<file path="src/rtl/convnet_pkg.sv">
// Shared types and helpers for the convolution datapath blocks.
package convnet_pkg;

  // Collector phases: accepting the stream, or frozen and serving reads.
  typedef enum logic [0:0] {
    FILL = 1'b0,
    HOLD = 1'b1
  } collector_state_t;

  typedef struct packed {
    int unsigned i;
    int unsigned j;
  } raster_pos_t;

  // Row-major raster step: column fastest, whole matrix wraps back to (0,0).
  function automatic raster_pos_t raster_next(input int unsigned i, input int unsigned j,
                                              input int unsigned lin, input int unsigned col);
    raster_pos_t p;
    if (j == col - 1) begin
      p.j = 0;
      p.i = (i == lin - 1) ? 0 : i + 1;
    end else begin
      p.i = i;
      p.j = j + 1;
    end
    return p;
  endfunction

endpackage

</file>
<file path="src/rtl/raster_counter.sv">
// Raster-order write position counter; owns position and wrap for the collector.
module raster_counter
  import convnet_pkg::*;
#(
  parameter int unsigned SIZELin   = 3,
  parameter int unsigned SIZECol   = 3,
  parameter int unsigned WIDTH_BIT = 8
) (
  input  logic                 clock,
  input  logic                 reset,
  input  logic                 step,
  output logic [WIDTH_BIT-1:0] wr_i,
  output logic [WIDTH_BIT-1:0] wr_j,
  output logic                 last
);

  logic [WIDTH_BIT-1:0] wr_i_q, wr_i_d;
  logic [WIDTH_BIT-1:0] wr_j_q, wr_j_d;
  raster_pos_t          pos_next;

  // Next position when a step is taken; hold otherwise.
  always_comb begin
    pos_next = raster_next(32'(wr_i_q), 32'(wr_j_q), SIZELin, SIZECol);
    wr_i_d   = wr_i_q;
    wr_j_d   = wr_j_q;
    if (step) begin
      wr_i_d = WIDTH_BIT'(pos_next.i);
      wr_j_d = WIDTH_BIT'(pos_next.j);
    end
  end

  // Position register.
  always_ff @(posedge clock or posedge reset) begin
    if (reset) begin
      wr_i_q <= '0;
      wr_j_q <= '0;
    end else begin
      wr_i_q <= wr_i_d;
      wr_j_q <= wr_j_d;
    end
  end

  assign wr_i = wr_i_q;
  assign wr_j = wr_j_q;
  assign last = (wr_i_q == WIDTH_BIT'(SIZELin - 1)) && (wr_j_q == WIDTH_BIT'(SIZECol - 1));

endmodule

</file>
<file path="src/rtl/matrix_collector.sv">
// Collects a raster-order stream into a register matrix, then freezes it and
// serves registered random reads until released for the next matrix.
// The re-arm input is named matrix_release because "release" is a reserved word.
module matrix_collector
  import convnet_pkg::*;
#(
  parameter int unsigned SIZELin    = 3,
  parameter int unsigned SIZECol    = 3,
  parameter int unsigned WIDTH_BIT  = 8,
  parameter int unsigned DATA_WIDTH = 8
) (
  input  logic                  clock,
  input  logic                  reset,
  input  logic                  in_valid,
  output logic                  in_ready,
  input  logic [DATA_WIDTH-1:0] in_data,
  output logic [WIDTH_BIT-1:0]  wr_i,
  output logic [WIDTH_BIT-1:0]  wr_j,
  output logic                  full,
  input  logic                  matrix_release,
  input  logic                  rd_en,
  input  logic [WIDTH_BIT-1:0]  rd_i,
  input  logic [WIDTH_BIT-1:0]  rd_j,
  output logic [DATA_WIDTH-1:0] rd_data,
  output logic                  rd_valid
);

  // Indices must fit the counters with headroom for the all-ones value.
  if ((SIZELin < 1) || (SIZECol < 1) ||
      (SIZELin > (2 ** WIDTH_BIT) - 1) || (SIZECol > (2 ** WIDTH_BIT) - 1)) begin : g_size_check
    $fatal(1, "matrix_collector: SIZELin/SIZECol out of range for WIDTH_BIT");
  end

  collector_state_t      state_q, state_d;
  logic                  step;
  logic                  last;
  logic [DATA_WIDTH-1:0] mem_q [SIZELin][SIZECol];
  logic [DATA_WIDTH-1:0] rd_mux;
  logic [DATA_WIDTH-1:0] rd_data_q;
  logic                  rd_valid_q;

  assign in_ready = (state_q == FILL);
  assign full     = (state_q == HOLD);
  assign step     = in_valid && in_ready;

  raster_counter #(
    .SIZELin  (SIZELin),
    .SIZECol  (SIZECol),
    .WIDTH_BIT(WIDTH_BIT)
  ) u_raster_counter (
    .clock(clock),
    .reset(reset),
    .step (step),
    .wr_i (wr_i),
    .wr_j (wr_j),
    .last (last)
  );

  // Freeze after the final cell is written; re-arm on release.
  always_comb begin
    state_d = state_q;
    unique case (state_q)
      FILL:    if (step && last) state_d = HOLD;
      HOLD:    if (matrix_release) state_d = FILL;
      default: state_d = FILL;
    endcase
  end

  // State register.
  always_ff @(posedge clock or posedge reset) begin
    if (reset) begin
      state_q <= FILL;
    end else begin
      state_q <= state_d;
    end
  end

  // Matrix storage: cleared on reset, written at the current raster position.
  always_ff @(posedge clock or posedge reset) begin
    if (reset) begin
      for (int r = 0; r < int'(SIZELin); r++) begin
        for (int c = 0; c < int'(SIZECol); c++) begin
          mem_q[r][c] <= '0;
        end
      end
    end else if (step) begin
      for (int r = 0; r < int'(SIZELin); r++) begin
        for (int c = 0; c < int'(SIZECol); c++) begin
          if ((wr_i == WIDTH_BIT'(r)) && (wr_j == WIDTH_BIT'(c))) begin
            mem_q[r][c] <= in_data;
          end
        end
      end
    end
  end

  // Read select; out-of-range coordinates match no cell and return zero.
  always_comb begin
    rd_mux = '0;
    for (int r = 0; r < int'(SIZELin); r++) begin
      for (int c = 0; c < int'(SIZECol); c++) begin
        if ((rd_i == WIDTH_BIT'(r)) && (rd_j == WIDTH_BIT'(c))) begin
          rd_mux = mem_q[r][c];
        end
      end
    end
  end

  // Registered read port; only served while the matrix is frozen.
  always_ff @(posedge clock or posedge reset) begin
    if (reset) begin
      rd_data_q  <= '0;
      rd_valid_q <= 1'b0;
    end else if (rd_en && (state_q == HOLD)) begin
      rd_data_q  <= rd_mux;
      rd_valid_q <= 1'b1;
    end else begin
      rd_valid_q <= 1'b0;
    end
  end

  assign rd_data  = rd_data_q;
  assign rd_valid = rd_valid_q;

endmodule

</file>
<file path="config.mk">
export PLATFORM = asap7
export DESIGN_NAME = matrix_collector
export DESIGN_NICKNAME = d
export VERILOG_FILES = /design/src/rtl/convnet_pkg.sv /design/src/rtl/raster_counter.sv /design/src/rtl/matrix_collector.sv
export SDC_FILE = /design/constraint.sdc
export NUM_CORES = 1
export LEC_CHECK = 0
export BUFFER_PORTS_ARGS = -buffer_cell BUFx3_ASAP7_75t_R
export CAP_MARGIN = 20
export CORE_ASPECT_RATIO = 0.7
export CORE_UTILIZATION = 40
export CORNER = TC
export DETAILED_ROUTE_END_ITERATION = 7
export PLACE_DENSITY = 0.58
export SLEW_MARGIN = 15
export SYNTH_ARGS = -nofsm -noshare
export SYNTH_HDL_FRONTEND = slang
export SYNTH_SLANG_ARGS = --single-unit
export TNS_END_PERCENT = 100
</file>
<file path="constraint.sdc">
# times in ps, capacitances in fF
create_clock -name clock -period 416 [get_ports clock]
set_clock_uncertainty 5 [all_clocks]
set_input_delay 83.2 -clock clock [delete_from_list [all_inputs] [get_ports clock]]
set_output_delay 83.2 -clock clock [all_outputs]
set_load 2 [all_outputs]
</file>
[After elaboration in Yosys (flattened, before gate mapping)]
Index checks and enable logic that the tools add are counted.
W data, S select, Z words.
Storage, ports and cells
  input port bits: 29
  output and inout bits: 27
  word-level logic and storage cells: 75
  flip-flop bits (word level): 98
Operators by class
  equality and inequality tests: 8
  $add $sub $neg: 2
  reduce and logical (&&, ||, !) cells: 35
  bitwise gates (word level): 1
  mux-type cells: 15
Operator list (number)
  $mux W8: 11
  $eq A8 B1 Y1 const B: 4
  $eq A8 B2 Y1 const B: 4
  $logic_not A8 Y1: 4
  $logic_and A1 B1 Y1: 21
  $reduce_and A2 Y1: 10
  $add A8 B1 Y8 const B: 2
  $mux W1: 3
  $pmux W1 S2: 1
  $not A1 Y1: 1

[Longest topological paths before layout]
Gate-level depths: netlist of run 1.
  word-level depth: 11
  gate-level depth with buffers: 8
  gate-level depth less buffers: 6

[Modules after synthesis]
Synthesis of run 1 repeated with hierarchy kept, for this count alone.
Unflattened totals
  cells, all modules: 491
  area total of the unflattened synthesis: 76.239 sq um
Modules (own cells, without submodules)
  matrix_collector: cells each 413, area an instance 63.831 sq um, instances 1, seq. area each 31.085 sq um
  raster_counter: cells each 78, area an instance 12.408 sq um, instances 1, seq. area each 6.065 sq um

[Least setup slack after synthesis of run 1]
Ideal clock, no wire load.
  path type: input -> register
  from: input port rd_i[5]
  to: register rd_data_q[3], in the netlist rd_data[3]
  data required time: 382.8 ps
  stages: 6
  arrival time: 332.6 ps
  setup time: 28.2 ps
  buffers on the path: 0
  path slack: 50.2 ps
  cell sequence: OR4x1 -> OR5x1 -> OR4x2 -> OA22x2 -> OA211x2 -> AOI22x1
On the way
  cells in the longest elaborated chain, start to end: 11
  elaborated cells on any way between the ends: 21
  classes of those cells: 2 x eq/ne; 9 x mux; 10 x reduce/logical
RTL lines
  start, declared: RTL line matrix_collector.sv:22  | input logic [WIDTH_BIT-1:0] rd_i,
  $logic_not A8 Y1: RTL line matrix_collector.sv:102  | if ((rd_i == WIDTH_BIT'(r)) && (rd_j == WIDTH_BIT'(c))) begin
  $logic_and A1 B1 Y1: RTL line matrix_collector.sv:102
  $mux W8 (8 in a row): RTL line matrix_collector.sv:102
  $mux W8 (*): RTL line matrix_collector.sv:102
  end signal, assigned: RTL line matrix_collector.sv:115  | rd_data_q <= rd_mux;
  end, declared: RTL line matrix_collector.sv:39  | logic [DATA_WIDTH-1:0] rd_data_q;
Mark *: on every way between the ends. The rest lies on a longest branch, timed or not.
A chain may end at the register's enable or synchronous reset.

[Worst setup path after layout of run 1]
  from: register u_raster_counter.wr_j_q[3], in the netlist u_raster_counter.wr_j[3]
  to: register mem_q[3] (netlist name)
On the way
  cells in the longest elaborated chain, start to end: 3
RTL lines
  start, declared: RTL line raster_counter.sv:18  | logic [WIDTH_BIT-1:0] wr_j_q, wr_j_d;
  start signal, assigned: RTL line raster_counter.sv:39  | wr_j_q <= wr_j_d;
  $eq A8 B2 Y1: RTL line matrix_collector.sv:89  | if ((wr_i == WIDTH_BIT'(r)) && (wr_j == WIDTH_BIT'(c))) begin
  $logic_and A1 B1 Y1: RTL line matrix_collector.sv:89
  $reduce_and A2 Y1 (no line)
  end signal, assigned by index: RTL line matrix_collector.sv:90  | mem_q[r][c] <= in_data;
  end, declared: RTL line matrix_collector.sv:37  | logic [DATA_WIDTH-1:0] mem_q [SIZELin][SIZECol];
No other way between the ends.

==> results.toml, run 1 <==
[cells_and_area]
area.growth.synth_to_final_pct = 17.35
multi_input_area_um2 = 30.98
drive_gt1_frac = 0.3540
final_util = 0.4758
fin_nets = 638
diodes = 0
stdcell_count = 695
fill_cells = 905
final-seq-area_um2 = 37.15

[clock_network]
cts_setup_buffers = 0
cts_tree = "built"
cts_buffer_depth = 2
clk_pin_slew_ps = 29
cts_made_buffers = 9
cts_root_buf = "BUFx4"
insertion_delay_ps = 68
cts_hold_buffers = 0
htreeDepth = 3
clock-sinks = 98
cts_resized = 0

[yosys]
synth-seq-cells = 98
synth_top_area_frac = 0.5214
synth.distinct_cells = 27
synthCells = 458
yosysMostFrequentCell = "DFFASRHQNx1"
ys_seq_area_frac = 0.5214
synthTopCellsByArea = "DFFASRHQNx1 52%, OA21x2 12%, NAND2x1 9.9%, OR3x1 2.9%, XNOR2x2 2.5%"
yosysWarnings = 1
synth_top_area_cell = "DFFASRHQNx1"
syn-cell-area_um2 = 71.25
syn_avg_cell_area_um2 = 0.1556
synth_common_cells = "98 x DFFASRHQNx1, 86 x OA21x2, 81 x NAND2x1"
synthArstFlopShare = 1.000
ys.flop_type = "DFFASRHQNx1"

[route]
routed-wl-m4_um = 136
drt_pass1_iterations = 3
drcViolationCount = 0
drt_iter0_markers = 115
wl_m3_um = 693
avgViaCountPerCell = 7.233
post_drt_wl_per_cell_um = 2.308
wl_um = 1604
m2Wirelength_um = 731
vias = 5027
ant_nets = 0

[timing]
worst_pin_slew_ps = 179.2
timing.final.crit_share = 0.8790
relSlewSlack = 0.4399
setup_violations = 0
rsz0062_at_grt = "false"
fin_crit_ps = 365.6
finalSetupTns_ps = 0
whs_ps = 15.67
hold_viol = 0
timing.fmax_mhz = 2735
slew_violations = 0

[setup_path]
crit_type = "reg2reg"
arrival_ps = 410
timing.rr.start = "u_raster_counter.wr_j[3]$_DFFE_PP0P_"
cp_max_fo = 17
start_kind = "flop"
endpoint_kind = "flop"
cp.required_ps = 460
critPathLaunch = "u_raster_counter.wr_j[3]$_DFFE_PP0P_"

[grt]
grt_overflow_total = 0
grt_pass1_vias = 4260
grt_start_max_net_pins = 53
gr-usage-all-layers = 0.08268
grt_pass1_wl_um = 2450

[pwr]
p_leak_nw = 71.38
power_density_nw_per_um2 = 6198
ir_drop_mv = 2.369

[die]
io_pins = 56
design.die.area_um2 = 236.4
die-height_um = 13.17
start_util = 0.4054
rows = 41
die_w_um = 17.95
core_um2 = 175.7

[run_status]
status = "finished clean"

[placed_design]
dp.cells = 680
numPortBuffers = 55
dpl.hpwl_um = 1175
gp_congestion = 0.5722

[hold_path]
min_path_type = "in2reg"
worstHoldStart = "matrix_release"

[flow_run]
max_cap_viol_count = 0
final timing paths:
check / to / cells past startpoint / slack [ps]
setup / recovery: mem_q[3]$_DFFE_PP0P_ / 6 / 50
hold / removal: full$_DFF_PP0_ / 2 / 16
setup reg to reg: mem_q[3]$_DFFE_PP0P_ / 6 / 50
hold reg to reg: rd_data[2]$_DFFE_PP0P_ / 1 / 52
max in group asynchronous: mem_q[2]$_DFFE_PP0P_ / 3 / 248
min in group asynchronous: mem_q[5]$_DFFE_PP0P_ / 2 / 34
worst max-delay path, stage by stage (launching register included):
cell	delay (ps)
DFFASRHQNx1	74
AND4x1	36
AND3x1	41
AND3x1	56
NAND2x1	74
NAND2x1	31
OA21x2	26
area by class of cell:
class,instances,area share
sequential,98,0.4443
multi-input combinational,304,0.3705
timing repair buffer,65,0.06870
tie,98,0.05126
tap,82,0.02860
inverter,33,0.01761
clock buffer,11,0.01517
clock inverter,4,0.003836
sequential cells by signal, indices dropped and copies added (netlist names):
name / flops
mem_q: 72
rd_valid: 1
u_raster_counter.wr_j: 8
u_raster_counter.wr_i: 8
rd_data: 8
full: 1
power breakdown:
group / total [mW] / internal, mW / switching (mW) / leakage [nW]
combinational: 0.0996 / 0.0449 / 0.0547 / 50.3
clock: 0.153 / 0.0597 / 0.0929 / 1.91
sequential: 0.266 / 0.250 / 0.0163 / 19.1
logic make-up after synthesis:
kind of cell	Yosys count	share of synthesized area
XOR/XNOR	11	0.02476
other	1	0.0006139
AO/OA/AOI/OAI	129	0.2009
buffers and inverters	55	0.04318
flip-flops	98	0.5214
AND/OR/NAND/NOR	164	0.2091
per-stage QoR:
stage | cell area [µm²] | power, mW | setup slack, ps
CTS | 83.62 | 0.5220 | 48.62
finish | 83.62 | 0.5182 | 50.35
floorplan | 75.50 | 0.3379 | 50.17
global placement | 82.03 | 0.3730 | 17.87
global route | 83.62 | 0.5363 | 33.67
detailed placement | 82.03 | 0.3738 | 15.29
layout by cell type (no fill, tap or decap), drive strengths merged:
cell type and n:
DFFASRHQN 98, TIEHI 98, OA21 86, NAND2 82
BUF 76, INV 37, OR3 24, AND3 16
OR2 13, OR4 13, XNOR2 11, OA22 10
AO21 8, OAI21 8, AOI22 8, AND2 5
OA211 5, AND4 4, OR5 4, OA222 3
AND5 1, NAND3 1, NOR2 1, AOI211 1
layer usage:
metal  track usage  vias up  share of wire
M1               -     1776              -
M2          0.2322     2924           0.46
M3          0.1352      271           0.43
M4         0.02371       56          0.085
M5         0.02135        0          0.027
M6               0        0              0
M7               0        -              0
Note: power is estimated with default switching activity, not from simulation.
==> run 2, diff against run 1 <==
- CORE_UTILIZATION: 40 -> 47
- PLACE_DENSITY: 0.58 -> 0.66
- RECOVER_POWER: unset -> 50
==> run 2 against run 1 <==
Against the previous run:
- the run now ends with max-capacitance violations, max-slew violations unresolved
- setup slack better by 0.27 ps
- design area fell by 0.40%
- sequential share of layout area increased by 0.18 points
- sequential power about the same
- power increased by 4.9%
- clock power increased by 17%
- critical endpoint is now mem_q[56]$_DFFE_PP0P_
- fmax hardly changed
- non-clock buffer count shrank 3
- via count shrank 0.46%
- register-to-register slack hardly changed
- combinational power down 2%
- count of clock-buffer cells in the layout grew 3
- largest power group unchanged
==> results.toml, run 2 (synthesis gave the netlist of run 1 again) <==
[timing]
hold_viol = 0
whs_ps = 14.89
slew_violations = 53
finalSetupTns_ps = 0
timing.final.crit_share = 0.8783
setup_violations = 0
rsz0062_at_grt = "false"
timing.fmax_mhz = 2737
relSlewSlack = -0.4125
fin_crit_ps = 365.4
worst_pin_slew_ps = 452.0

[route]
ant_nets = 0
drcViolationCount = 0
drt_pass1_iterations = 4
drt_iter0_markers = 113
post_drt_wl_per_cell_um = 2.254
avgViaCountPerCell = 7.305
vias = 5004
wl_um = 1544

[cells_and_area]
drive_gt1_frac = 0.3486
diodes = 0
final_util = 0.5676
layout_common_cells = "98 x DFFASRHQNx1, 98 x TIEHIx1, 86 x OA21x2"
top_register = "mem_q"
largest_register_ffs = 72
area.growth.synth_to_final_pct = 16.88
fin_nets = 635

[clock_network]
cts_buffer_depth = 2
clk_pin_slew_ps = 29
cts_tree = "built"
cts_hold_buffers = 0
clock-sinks = 98
cts_root_buf = "BUFx4"
cts_made_buffers = 9
insertion_delay_ps = 67
htreeDepth = 3
cts_resized = 0
cts_setup_buffers = 0

[pwr]
p_leak_nw = 70.91
power_density_nw_per_um2 = 6525
ir_drop_mv = 1.630
finalPower_uw = 543.5

[hold_path]
hold_depth = 2
min_path_type = "in2reg"
worstHoldStart = "matrix_release"
hold_end = "full$_DFF_PP0_"

[placed_design]
dpl.hpwl_um = 1128
gp_congestion = 0.6028
numPortBuffers = 55

[setup_path]
regToRegEndpoint = "mem_q[56]$_DFFE_PP0P_"
rrSetupSlack_ps = 51
reg2reg_depth = 7
cp.required_ps = 461
timing.rr.start = "u_raster_counter.wr_j[3]$_DFFE_PP0P_"
endpoint_kind = "flop"
arrival_ps = 410
crit_type = "reg2reg"
cp_max_fo = 16
start_kind = "flop"

[grt]
grt_pass1_wl_um = 2427
grt_start_max_net_pins = 53
grt_overflow_total = 0
gr-usage-all-layers = 0.09412
grt_pass1_vias = 4453

[die]
design.die.area_um2 = 205.6
core_um2 = 146.7
start_util = 0.4856
die_w_um = 16.72
rows = 37
die-height_um = 12.30
io_pins = 56

[run_status]
violations = "max-capacitance violations, max-slew violations"
status = "finished, violations left"

[flow_run]
max_cap_viol_count = 1
-- run 2: changes by cell type in the layout (fill, tap and decap cells not counted), sizes merged --
cell  change
INV       -2
-- run 2: worst max-delay path by stage --
stage	endpoint	from	slack (ps)	cells after the start
final	mem_q[56]$_DFFE_PP0P_	u_raster_counter.wr_j[3]$_DFFE_PP0P_	51	7
after global routing	rd_data[0]$_DFFE_PP0P_	full$_DFF_PP0_	38	6
after CTS	mem_q[63]$_DFFE_PP0P_	u_raster_counter.wr_j[3]$_DFFE_PP0P_	54	7
after detailed placement	rd_data[3]$_DFFE_PP0P_	rd_i[5]	14	7
after global placement	rd_data[3]$_DFFE_PP0P_	rd_i[5]	19	7
after floorplan	rd_data[3]$_DFFE_PP0P_	rd_i[5]	50	6
-- run 2: layout make-up --
cell class	instances	area [µm²]
well taps	74	2.158
repair buffers	62	5.278
clock inverters	2	0.1604
clock buffers	14	1.881
fillers	784	63.45
tie cells	98	4.287
inverters	33	1.443
multi-input cells	304	30.92
flip-flops and latches	98	37.15
-- run 2: metal layers --
layer,track usage,vias to the layer above,wire [µm]
M1,-,1771,-
M2,0.2506,2794,643
M3,0.1537,385,644
M4,0.04083,54,214
M5,0.02386,0,42
M6,0,0,0
M7,0,-,0
-- run 2: power by group --
| group | leakage, nW | total, mW | internal [mW] | switching [mW] |
|---|---|---|---|---|
| sequential | 19.1 | 0.266 | 0.250 | 0.0162 |
| combinational | 49.1 | 0.0977 | 0.0437 | 0.0540 |
| clock | 2.65 | 0.179 | 0.0873 | 0.0921 |
| total | 70.9 | 0.543 | 0.381 | 0.162 |
-- run 2: critical path: stages (launching register included) --
cell and delay [ps]:
DFFASRHQNx1 74, AND4x1 36, AND3x1 42, AND5x1 52, BUFx3 27, NAND2x1 52
NAND2x1 27, OA21x2 25
-- run 2: metrics by stage --
step / cells / instance area, µm² / setup WS [ps]
4_1_cts: 685 / 83.57 / 53.66
3_3_place_gp: 669 / 81.53 / 18.77
2_1_floorplan: 555 / 75.50 / 50.17
3_5_place_dp: 669 / 81.53 / 14.16
5_1_grt: 685 / 83.28 / 38.29
6_report: 685 / 83.28 / 50.63
==> run 3, diff against run 2 <==
- BUFFER_PORTS_ARGS: -buffer_cell BUFx3_ASAP7_75t_R -> unset
- DONT_BUFFER_PORTS: unset -> 1
- GPL_TIMING_DRIVEN: unset -> 0
- PLACE_DENSITY: 0.66 -> 0.62
==> run 3 against run 2 <==
Against the previous run:
- the run now ends clean
- fmax fell by 2.2%
- register-to-register slack lost 8 ps
- die area unchanged
- first-iteration DRC count decreased by 11%
- sequential power about the same
- cell count is 5.4% lower
- critical endpoint is now mem_q[8]$_DFFE_PP0P_
- largest power group unchanged
==> results.toml, run 3 (synthesis gave the netlist of run 1 again) <==
[setup_path]
crit_path_cell_trace = "AND4x1 -> AND3x1 -> AND5x1 -> NAND2x1 -> BUFx3 -> NAND2x1 -> OA21x2"
crit_type = "reg2reg"
cp.required_ps = 461
start_kind = "flop"
crit_path_max_incr_delay_ps = 74
timing.rr.start = "u_raster_counter.wr_j[3]$_DFFE_PP0P_"
arrival_ps = 418
path_buf_inv = 1
critPathLaunch = "u_raster_counter.wr_j[3]$_DFFE_PP0P_"
endpoint_kind = "flop"
slowest_stage = "DFFASRHQNx1"
cp_max_fo = 10
crit_family = "simple AND/OR/NAND/NOR gates"
cp_common_cell = "NAND2x1"

[route]
vias = 4885
m2Wirelength_um = 653
ant_nets = 0
drt_iter0_markers = 101
avgViaCountPerCell = 7.539
post_drt_wl_per_cell_um = 2.414
drt_pass1_iterations = 4
routed-wl-m4_um = 190
drcViolationCount = 0
wl_m3_um = 677
wl_um = 1564

[die]
die_w_um = 16.72
start_util = 0.4856
design.die.area_um2 = 205.6
die-height_um = 12.30
rows = 37
core_um2 = 146.7
io_pins = 56

[placed_design]
dp.cells = 631
dpl.hpwl_um = 1124
numPortBuffers = 0
gp_congestion = 0.5936

[timing]
slew_violations = 0
worst_pin_slew_ps = 190.5
hold_viol = 0
setup_violations = 0
rsz0062_at_grt = "false"
relSlewSlack = 0.4048
fin_crit_ps = 373.5
timing.final.crit_share = 0.8977
timing.fmax_mhz = 2678

[clock_network]
clock-sinks = 98
cts_buffer_depth = 2
cts_root_buf = "BUFx4"
cts_made_buffers = 9
htreeDepth = 3
clk_pin_slew_ps = 26
insertion_delay_ps = 67
cts_resized = 0
cts_tree = "built"

[cells_and_area]
multi_input_area_um2 = 30.98
top_register = "mem_q"
area.growth.synth_to_final_pct = 11.46
drive_gt1_frac = 0.3084
diodes = 0
final_util = 0.5412
stdcell_count = 648
fin_nets = 599
fill_cells = 795
layout_common_cells = "98 x DFFASRHQNx1, 98 x TIEHIx1, 86 x OA21x2"
final-seq-area_um2 = 37.15
largest_register_ffs = 72

[grt]
gr-usage-all-layers = 0.09394
grt_pass1_wl_um = 2378
grt_overflow_total = 0
grt_pass1_vias = 4232
grt_start_max_net_pins = 40

[hold_path]
min_path_type = "in2reg"
worstHoldStart = "matrix_release"

[run_status]
status = "finished clean"

[pwr]
power_density_nw_per_um2 = 6096
ir_drop_mv = 1.717
p_leak_nw = 65.13

[flow_run]
max_cap_viol_count = 0
## run 3: final timing paths
path	slack, ps	endpoint	depth (start not counted)
max	43	mem_q[8]$_DFFE_PP0P_	7
min	16	full$_DFF_PP0_	2
max reg2reg	43	mem_q[8]$_DFFE_PP0P_	7
min reg2reg	51	rd_data[6]$_DFFE_PP0P_	1
max in group asynchronous	189	mem_q[8]$_DFFE_PP0P_	3
min in group asynchronous	54	u_raster_counter.wr_j[5]$_DFFE_PP0P_	2
## run 3: what timing repair did
item	in CTS	in global routing
setup buffers	0	0
hold endpoints to repair	1	13
hold buffers	1	1
## run 3: layer usage
layer / part of all wire / global-route usage / vias up
M7: 0 / 0 / -
M2: 0.42 / 0.2469 / 2806
M1: - / - / 1698
M3: 0.43 / 0.1632 / 327
M5: 0.027 / 0.02082 / 2
M6: 0 / 0 / 0
M4: 0.12 / 0.03437 / 52
## run 3: report_power, final
part / internal [mW] / switching [mW]
combinational: 0.0243 / 0.0484
clock: 0.0563 / 0.0884
sequential: 0.250 / 0.0167
total: 0.331 / 0.154
## run 3: area by class of cell
class                   count  area share
tie cells                  98     0.05397
repair buffers              4    0.003672
plain buffers              22     0.02056
inverters                  33     0.01818
well taps                  74     0.02717
clock inverters             2    0.002019
flip-flops and latches     98      0.4678
clock buffers              13     0.01652
multi-input cells         304      0.3901
## run 3: metrics by stage
stage | hold slack (ps) | TNS (ps) | power [mW] | cell area (µm²) | setup WS (ps)
finish | 16.44 | 0 | 0.4842 | 79.42 | 42.54
global route | 11.33 | 0 | 0.5006 | 79.42 | 31.59
global placement | 52.19 | -381.1 | 0.3474 | 77.65 | -8.213
CTS | 3.130 | 0 | 0.4886 | 79.99 | 44.32
detailed placement | 52.41 | 0 | 0.3486 | 78.44 | 26.99
floorplan | 50.17 | 0 | 0.3379 | 75.50 | 50.17
